==> src/rtl/ram_arbiter.sv <==
// ram_arbiter: shares one single-port RAM between the CPU fetch port and a
// host loader/debug port. Every access goes IDLE -> ACCESS -> RESP. Ties are
// broken round-robin or in the host's favour. In host-priority mode a
// starvation counter forces a CPU grant after STARVE_MAX host wins.
module ram_arbiter #(
    parameter int AW         = 16,
    parameter int DW         = 16,
    parameter int STARVE_MAX = 8
) (
    input  logic          clk,
    input  logic          rst,
    input  logic          cpu_req,
    input  logic [AW-1:0] cpu_addr,
    output logic [DW-1:0] cpu_rdata,
    output logic          cpu_ack,
    input  logic          host_req,
    input  logic          host_we,
    input  logic [AW-1:0] host_addr,
    input  logic [DW-1:0] host_wdata,
    input  logic          host_prio,
    output logic [DW-1:0] host_rdata,
    output logic          host_ack,
    output logic          gnt_host,
    output logic          ram_en,
    output logic          ram_we,
    output logic [AW-1:0] ram_addr,
    output logic [DW-1:0] ram_wdata,
    input  logic [DW-1:0] ram_rdata
);

    localparam int SW = $clog2(STARVE_MAX + 1);
    localparam logic [SW-1:0] STARVE_LIM = SW'(STARVE_MAX);

    localparam logic [1:0] IDLE   = 2'd0;
    localparam logic [1:0] ACCESS = 2'd1;
    localparam logic [1:0] RESP   = 2'd2;

    logic [1:0]    state_q, state_d;
    logic          ram_en_q, ram_en_d;
    logic          ram_we_q, ram_we_d;
    logic [AW-1:0] ram_addr_q, ram_addr_d;
    logic [DW-1:0] ram_wdata_q, ram_wdata_d;
    logic          win_host_q, win_host_d;
    logic          last_host_q, last_host_d;
    logic [SW-1:0] starve_q, starve_d;
    logic          grant_host;

    // Pick the winner from the requests present this cycle (meaningful in IDLE only)
    always_comb begin
        grant_host = 1'b0;
        if (host_req && !cpu_req) begin
            grant_host = 1'b1;
        end else if (host_req && cpu_req) begin
            if (host_prio) begin
                grant_host = (starve_q != STARVE_LIM);
            end else begin
                grant_host = !last_host_q;
            end
        end
    end

    // Next-state logic: latch the winner's access in IDLE, pulse ram_en in ACCESS, ack in RESP
    always_comb begin
        state_d     = state_q;
        ram_en_d    = ram_en_q;
        ram_we_d    = ram_we_q;
        ram_addr_d  = ram_addr_q;
        ram_wdata_d = ram_wdata_q;
        win_host_d  = win_host_q;
        last_host_d = last_host_q;
        starve_d    = starve_q;
        case (state_q)
            IDLE: begin
                if (!cpu_req) begin
                    starve_d = '0;
                end
                if (cpu_req || host_req) begin
                    state_d     = ACCESS;
                    ram_en_d    = 1'b1;
                    win_host_d  = grant_host;
                    last_host_d = grant_host;
                    if (grant_host) begin
                        ram_we_d    = host_we;
                        ram_addr_d  = host_addr;
                        ram_wdata_d = host_wdata;
                        if (cpu_req && starve_q != STARVE_LIM) begin
                            starve_d = starve_q + SW'(1);
                        end
                    end else begin
                        ram_we_d    = 1'b0;
                        ram_addr_d  = cpu_addr;
                        ram_wdata_d = '0;
                        starve_d    = '0;
                    end
                end
            end
            ACCESS: begin
                state_d  = RESP;
                ram_en_d = 1'b0;
            end
            RESP: begin
                state_d = IDLE;
            end
            default: begin
                state_d  = IDLE;
                ram_en_d = 1'b0;
            end
        endcase
    end

    // State registers; reset aborts any transaction in flight without an ack
    always_ff @(posedge clk or posedge rst) begin
        if (rst) begin
            state_q     <= IDLE;
            ram_en_q    <= 1'b0;
            ram_we_q    <= 1'b0;
            ram_addr_q  <= '0;
            ram_wdata_q <= '0;
            win_host_q  <= 1'b0;
            last_host_q <= 1'b1;
            starve_q    <= '0;
        end else begin
            state_q     <= state_d;
            ram_en_q    <= ram_en_d;
            ram_we_q    <= ram_we_d;
            ram_addr_q  <= ram_addr_d;
            ram_wdata_q <= ram_wdata_d;
            win_host_q  <= win_host_d;
            last_host_q <= last_host_d;
            starve_q    <= starve_d;
        end
    end

    // Outputs: acks and read data come straight from RESP so the RAM's registered data lines up
    always_comb begin
        cpu_ack    = (state_q == RESP) && !win_host_q;
        host_ack   = (state_q == RESP) && win_host_q;
        cpu_rdata  = cpu_ack ? ram_rdata : '0;
        host_rdata = (host_ack && !ram_we_q) ? ram_rdata : '0;
        gnt_host   = win_host_q && (state_q != IDLE);
        ram_en     = ram_en_q;
        ram_we     = ram_we_q && ram_en_q;
        ram_addr   = ram_addr_q;
        ram_wdata  = ram_wdata_q;
    end

endmodule
==> config.mk <==
export PLATFORM = asap7
export DESIGN_NAME = ram_arbiter
export DESIGN_NICKNAME = d
export VERILOG_FILES = /design/src/rtl/ram_arbiter.sv
export SDC_FILE = /design/constraint.sdc
export NUM_CORES = 1
export LEC_CHECK = 0
export BUFFER_PORTS_ARGS = -buffer_cell BUFx2_ASAP7_75t_R
export CORE_ASPECT_RATIO = 1.1
export CORE_MARGIN = 1
export CORE_UTILIZATION = 40
export CORNER = BC
export DETAILED_ROUTE_END_ITERATION = 10
export GPL_ROUTABILITY_DRIVEN = 0
export PLACE_DENSITY = 0.69
export SYNTH_ARGS = -nofsm -noshare
export SYNTH_HDL_FRONTEND = slang
export SYNTH_SLANG_ARGS = --single-unit
export TNS_END_PERCENT = 1
==> constraint.sdc <==
# times in ps, capacitances in fF
create_clock -name clk -period 210 [get_ports clk]
set_input_delay 31.5 -clock clk [delete_from_list [all_inputs] [get_ports clk]]
set_output_delay 31.5 -clock clk [all_outputs]
set_load 5 [all_outputs]
==> results.cfg, run 1 <==
[layout]
multi_input_area_um2 = 16.0
layout.nets = 521
final_cell_mix = BUFx2, INVx1, DFFASRHQNx1, TIEHIx1, AND4x1
fill_cells = 515
synthToLayoutAreaGrowth_pct = 40.2
drive_above_1_share = 0.404
fin_area_um2 = 50.6
layout_commonest_cell = BUFx2
diodes = 0
final-seq-area_um2 = 15.9

[route]
vias = 3184
initialDrtViolationCount = 62
drt-pass1-iter-count = 2
drc = 0
wire_per_inst_um = 1.71
vias_per_cell = 6.09
antenna_left = 0
routed_wl_um = 894

[synth]
seq_area_frac_synth = 0.441
synth_cell_types = 26
ys_ff_latch = 42
synthCells = 273
netlist_area_um2 = 36.1
ys_warn_count = 1
syn_area_per_cell_um2 = 0.132

[cts]
numCtsBuffers = 5
clkLatencyLatePin_ps = 39
h-tree-depth = 2
clkTransAtPathRegs_ps = 26
cts_tree = done
cts_num_sinks = 42
clk_root_buffer_cell = BUFx2
cts_buffer_depth = 2
postCtsHoldBufs = 0

[die]
rows = 36
io_pins = 139
dieHeight_um = 12.0
die_area_um2 = 132
dieWidth_um = 11.1
core_area_um2 = 87.7
initial_utilization = 0.412

[power]
p_leak_nw = 24.7
vdd_drop_max_mv = 8.57
power_density_nw_per_um2 = 36500
power_mw = 1.84

[critical_path]
r2r_start = state_q[0]
reg2reg_depth = 6
criticalPathCategory = flop to primary output
reg2reg_to = ram_wdata[7]
rrSetupSlack_ps = 14
arrival_ps = 178
cp_data_required_time_ps = 179
start_kind = flop
crit_fanout = 17
endpoint_kind = primary output

[grt]
grt_pass1_wl_mm = 1.43
top_usage_layer = M2
grt_max_degree = 37
grt_use_m4 = 0.0431
grt_use_m2 = 0.173
grt_pass1_vias = 3196
grt-ovfl-total = 0
track_usage = 0.0825
m3_usage = 0.163

[placement]
placedInstanceArea_um2 = 49.4
io_buffer_count = 138
dp_hpwl_um = 691

[worst_hold_path]
min_from = cpu_addr[15]
min_to = ram_addr[15]
min_path_cells = 3
min_path_type = input pin to flop

[timing]
period_minus_slack_ps = 209
rsz0062_at_grt = yes
tightest_slew_ps = 95.8
worst_hold_slack_ps = 5.84
maxSlewHeadroom = 0.701
drv_slew = 0
skew_ps = 3.64
setup_tns_ps = 0
setup_viol = 0
hold_violations = 0
max_freq_ghz = 4.78
fin_crit_sh = 0.997

[run]
drv_cap = 0

[outcome]
status = complete, no violations
-- how the worst max path moves through the flow --
stage,start,to,slack (ps),cells after the start
detailed placement,state_q[1],cpu_rdata[12],21,4
finish,state_q[1],host_rdata[13],0.7,5
global route,state_q[1],host_rdata[9],-7,5
global placement,state_q[1],cpu_rdata[11],25,4
floorplan,state_q[1],host_rdata[10],18,4
CTS,state_q[1],cpu_rdata[12],-1,4
-- stage by stage --
stage	setup WS, ps	utilization	std cells
after floorplan	18.4	-	314
after CTS	-0.998	0.575	523
final	0.687	0.577	523
after global routing	-6.99	0.577	523
after detailed placement	20.7	0.564	513
after global placement	24.6	0.564	513
-- Yosys cell counts --
library cell / n / area share
AND2x2: 17 / 0.041
AND2x4: 1 / 0.0040
AND3x1: 19 / 0.046
AND4x1: 35 / 0.099
AND5x1: 1 / 0.0032
AO21x1: 24 / 0.058
AO22x1: 1 / 0.0036
AOI211x1: 1 / 0.0048
AOI221x1: 16 / 0.090
BUFx2: 14 / 0.028
BUFx3: 5 / 0.012
BUFx6f: 1 / 0.0040
DFFASRHQNx1: 42 / 0.44
INVx1: 60 / 0.073
INVx3: 1 / 0.0020
NAND2x1: 5 / 0.012
NAND2x2: 1 / 0.0040
NOR2x1: 18 / 0.044
OA211x2: 1 / 0.0032
OA21x2: 1 / 0.0028
OAI21x1: 2 / 0.0065
OR2x2: 1 / 0.0024
OR3x1: 3 / 0.0073
OR4x1: 1 / 0.0028
OR5x1: 1 / 0.0032
TIEHIx1: 1 / 0.0012
-- registers in the layout, summed over array words and instances, names as in the netlist --
signal       flops
ram_we_q         1
starve_q         4
win_host_q       1
state_q          2
last_host_q      1
ram_en           1
ram_addr        16
ram_wdata       16
-- critical path, stage by stage, from the launching register on --
cell         delay, ps
DFFASRHQNx1         49
INVx2               12
AND3x1              21
BUFx6f              18
AND3x1              19
BUFx3               17
-- cell families (layout without fill, tap and decap cells) --
kind of cell | count (synthesis) | after routing | synth area share
other cells | 1 | 42 | 0.00121
compound gates | 46 | 46 | 0.170
buf+inv | 81 | 218 | 0.119
flops | 42 | 42 | 0.441
simple gates | 103 | 103 | 0.269
-- layer usage --
metal / routed length, um / vias to the layer above
M3: 400 / 217
M7: 0 / -
M5: 52 / 0
M4: 117 / 56
M1: - / 1230
M2: 324 / 1681
M6: 0 / 0
-- final cells by class --
cell class / count / area share
clock buffer: 7 / 0.0101
timing repair buffer: 150 / 0.229
multi-input combinational: 149 / 0.315
tap: 72 / 0.0415
sequential: 42 / 0.315
tie: 42 / 0.0363
inverter: 61 / 0.0536
-- power breakdown --
group          switching, mW  leakage, nW  internal (mW)  total (mW)
clock network         0.0906        0.304         0.0444       0.135
logic                  0.694         19.6          0.419        1.11
registers             0.0988         4.79          0.498       0.597
total                  0.883         24.7          0.962        1.84
-- what timing repair did --
action | 4_1_cts | 5_1_grt
setup buffers | 3 | 0
setup endpoints to repair | 33 | 32
resized for setup | 13 | 8
(Power assumes the default switching activity.)
==> run 2, diff against run 1 <==
--- a/config.mk
+++ b/config.mk
@@ -10,6 +10,7 @@
 export CORE_MARGIN = 1
 export CORE_UTILIZATION = 40
 export CORNER = BC
+export CTS_CLUSTER_DIAMETER = 25
 export DETAILED_ROUTE_END_ITERATION = 10
 export GPL_ROUTABILITY_DRIVEN = 0
 export PLACE_DENSITY = 0.69
==> constraint.sdc (replaced) <==
# times in ps, capacitances in fF
create_clock -name clk -period 265 [get_ports clk]
set_input_delay 39.75 -clock clk [delete_from_list [all_inputs] [get_ports clk]]
set_output_delay 39.75 -clock clk [all_outputs]
set_load 5 [all_outputs]
==> results.cfg, run 2 (synthesized netlist as in run 1, its figures left out) <==
[route]
initialDrtViolationCount = 52
antenna_left = 0
vias = 3069
routed_wl_um = 885
vias_per_cell = 5.94
drc = 0
drt-pass1-iter-count = 3
wire_per_inst_um = 1.71

[timing]
postLayoutSetupSlackWorst_ps = 16.6
max_freq_ghz = 4.03
worst_hold_slack_ps = 12.8
fin_crit_sh = 0.937
tightest_slew_ps = 112
drv_slew = 0
maxSlewHeadroom = 0.651
rsz0062_at_grt = no
setup_tns_ps = 0
setup_viol = 0
hold_violations = 0
skew_ps = 3.12
period_minus_slack_ps = 248

[die]
core_area_um2 = 87.7
die_area_um2 = 132
io_pins = 139
rows = 36
dieWidth_um = 11.1
initial_utilization = 0.412
dieHeight_um = 12.0

[power]
vdd_drop_max_mv = 6.01
power_mw = 1.47
power_density_nw_per_um2 = 29500
p_leak_nw = 23.6

[cts]
cts_setup_buffers = 0
cts_num_sinks = 42
h-tree-depth = 2
cts_buffer_depth = 2
clkTransAtPathRegs_ps = 29
numCtsBuffers = 5
cts_tree = done
cts.repair.resized = 0
clk_root_buffer_cell = BUFx2
clkLatencyLatePin_ps = 39
postCtsHoldBufs = 0

[critical_path]
criticalPathCategory = flop to primary output
endpoint_kind = primary output
cp_data_required_time_ps = 225
start_kind = flop
crit_fanout = 17
arrival_ps = 209

[layout]
layout.nets = 514
layout.cells.non_filler = 517
drive_above_1_share = 0.391
synthToLayoutAreaGrowth_pct = 37.9
diodes = 0
final_cell_mix = BUFx2, INVx1, DFFASRHQNx1, TIEHIx1, AND4x1
layout_commonest_cell = BUFx2

[worst_hold_path]
min_path_type = input pin to flop

[grt]
grt-ovfl-total = 0
grt_pass1_vias = 3086
grt_pass1_wl_mm = 1.42
track_usage = 0.0825
grt_max_degree = 52

[run]
drv_cap = 0

[placement]
place_inst = 509
io_buffer_count = 138
dp_hpwl_um = 680
dp_slack_ps = 59.0

[outcome]
status = complete, no violations
[run 2: path summary, 6_finish.rpt]
kind	start	endpoint	slack, ps	cells after the start
worst max-delay path	state_q[1]	host_rdata[9]	17	4
worst min-delay path	cpu_addr[1]	ram_addr[1]	13	3
worst max register to register	last_host_q	ram_addr[14]	59	4
worst min register to register	ram_addr[5]	ram_addr[5]	46	1
max in group asynchronous	rst	ram_wdata[9]	174	3
min in group asynchronous	rst	ram_wdata[8]	20	2
[run 2: worst max-delay path, cell delays in order (launching register included)]
cell and delay, ps:
DFFASRHQNx1 53, INVx1 18, AND3x1 51, AND3x1 23, BUFx2 20
[run 2: layout make-up]
class                      count  area (um^2)
sequential                    42         15.9
multi-input combinational    149         15.8
fill                         543         37.9
inverter                      61         2.70
tap                           72         2.10
clock buffer                   8        0.846
timing repair buffer         143         10.6
tie                           42         1.84
[run 2: report_power, final]
group | total [mW] | internal, mW | switching, mW
Clock | 0.149 | 0.0728 | 0.0763
Combinational | 0.840 | 0.307 | 0.533
Sequential | 0.481 | 0.395 | 0.0864
Total | 1.47 | 0.774 | 0.696
[run 2: per-stage QoR]
| stage | cell area (um^2) | utilization |
|---|---|---|
| final | 49.8 | 0.568 |
| after CTS | 49.8 | 0.568 |
| after detailed placement | 48.9 | 0.558 |
| after global placement | 48.9 | 0.558 |
| after global routing | 49.8 | 0.568 |
| after floorplan | 37.9 | - |
[run 2: layer usage]
metal / wire length [um] / track usage / share of wire / vias up
M2: 329 / 0.172 / 0.37 / 1591
M3: 386 / 0.161 / 0.44 / 207
M4: 111 / 0.0422 / 0.13 / 54
M5: 57 / 0.0314 / 0.064 / 0
M1: - / - / - / 1217
M6: 0 / 0 / 0 / 0
M7: 0 / 0 / 0 / -
==> run 3, diff against run 2 <==
==> constraint.sdc (replaced) <==
# times in ps, capacitances in fF
create_clock -name clk -period 265 [get_ports clk]
set_input_delay 0 -clock clk [delete_from_list [all_inputs] [get_ports clk]]
set_output_delay 0 -clock clk [all_outputs]
set_load 5 [all_outputs]
==> results.cfg, run 3 (synthesized netlist as in run 1, its figures left out) <==
[outcome]
status = complete, no violations

[layout]
final-seq-area_um2 = 15.9
fill_cells = 487
drive_above_1_share = 0.511
final_cell_mix = BUFx2, INVx1, DFFASRHQNx1, TIEHIx1, AND4x1
multi_input_area_um2 = 15.8
synthToLayoutAreaGrowth_pct = 60.1
diodes = 0
final_util = 0.659
layout_commonest_cell = BUFx2
layout.nets = 623

[power]
power_mw = 1.59
power_density_nw_per_um2 = 27600
p_leak_nw = 28.6
vdd_drop_max_mv = 7.06

[cts]
cts_buffer_depth = 2
numCtsBuffers = 5
cts_tree = done
postCtsHoldBufs = 104
clkTransAtPathRegs_ps = 31
cts_setup_buffers = 0
clkLatencyLatePin_ps = 40
h-tree-depth = 2
cts_num_sinks = 42
cts.repair.resized = 0
clk_root_buffer_cell = BUFx2

[placement]
dp_hpwl_um = 690
io_buffer_count = 138

[grt]
grt_max_degree = 52
grt_pass1_wl_mm = 1.63
grt_pass1_vias = 3598
grt-ovfl-total = 0
track_usage = 0.0940

[timing]
drv_slew = 0
rsz0062_at_grt = no
tightest_slew_ps = 99.9
fin_crit_sh = 0.836
max_freq_ghz = 4.51
skew_ps = 3.78
setup_viol = 0
maxSlewHeadroom = 0.688
period_minus_slack_ps = 222
hold_violations = 0
setup_tns_ps = 0

[route]
antenna_left = 0
vias_per_cell = 5.77
wire_per_inst_um = 1.62
routed_wl_mm = 1.02
vias = 3609
drc = 0
drt-pass1-iter-count = 3
initialDrtViolationCount = 70

[die]
io_pins = 139
core_area_um2 = 87.7
dieHeight_um = 12.0
die_area_um2 = 132
rows = 36
initial_utilization = 0.412
dieWidth_um = 11.1

[critical_path]
crit_fanout = 51
worstSetupStartpoint = state_q[0]
slowest_delay_ps = 63
cp_slowest_cell = DFFASRHQNx1
crit_path_frequent_cell = BUFx2
arrival_ps = 249
crit_chain = AND2x4 > OAI21x1 > BUFx6f > NOR2x1 > BUFx2 > AOI221x1 > BUFx2
start_kind = flop
criticalPathCategory = flop to flop
endpoint_kind = flop
r2r_start = state_q[0]
cp_data_required_time_ps = 293

[run]
drv_cap = 0

[worst_hold_path]
min_path_type = input pin to flop
min_from = host_addr[0]
==> run 3: cell count changes in the layout (fill, tap and decap cells not counted) <==
| cell | change |
|---|---|
| BUFx2 | +109 |
| BUFx3 | -2 |
| INVx4 | +1 |
| BUFx6f | +1 |
==> run 3: path summary, 6_finish.rpt <==
| path | end | slack, ps | depth (start not counted) |
|---|---|---|---|
| max | ram_addr[11] | 43 | 7 |
| min | ram_addr[0] | 0.5 | 5 |
| max reg2reg | ram_addr[11] | 43 | 7 |
| min reg2reg | ram_wdata[10] | 49 | 2 |
| max in group asynchronous | last_host_q | 217 | 6 |
| min in group asynchronous | ram_wdata[9] | 11 | 6 |
==> run 3: stage by stage <==
step	area [um^2]	cells	setup slack [ps]	hold slack, ps
2_1_floorplan	37.9	314	88.7	6.50
3_3_place_gp	48.9	508	74.2	19.3
3_5_place_dp	48.9	508	70.0	20.1
4_1_cts	57.4	620	51.5	-0.840
5_1_grt	57.8	626	39.3	0.230
6_report	57.8	626	43.4	0.542
==> run 3: report_power, final <==
part,leakage [nW],switching (mW),internal [mW]
combinational,23.1,0.566,0.394
sequential,4.79,0.0871,0.395
clock,0.663,0.0814,0.0708
total,28.6,0.735,0.859
==> run 3: critical path, delay by kind of cell, from the launching register on <==
| family | cells | cell delay (ps) |
|---|---|---|
| simple gates | 2 | 40 |
| buf+inv | 3 | 62 |
| flops | 1 | 63 |
| compound gates | 2 | 21 |
==> run 3: final cells by class <==
type | instances | area share
clock buffers | 7 | 0.0134
clock inverters | 1 | 0.00151
inverters | 61 | 0.0467
multi-input cells | 149 | 0.274
flip-flops and latches | 42 | 0.275
well taps | 72 | 0.0363
tie cells | 42 | 0.0318
repair buffers | 252 | 0.321
==> run 3: layer usage <==
metal,wire (um),up-vias,GRT usage
M5,55,0,0.0320
M3,485,265,0.194
M6,0,0,0
M4,127,56,0.0410
M2,346,1853,0.194
M7,0,-,0
M1,-,1435,-
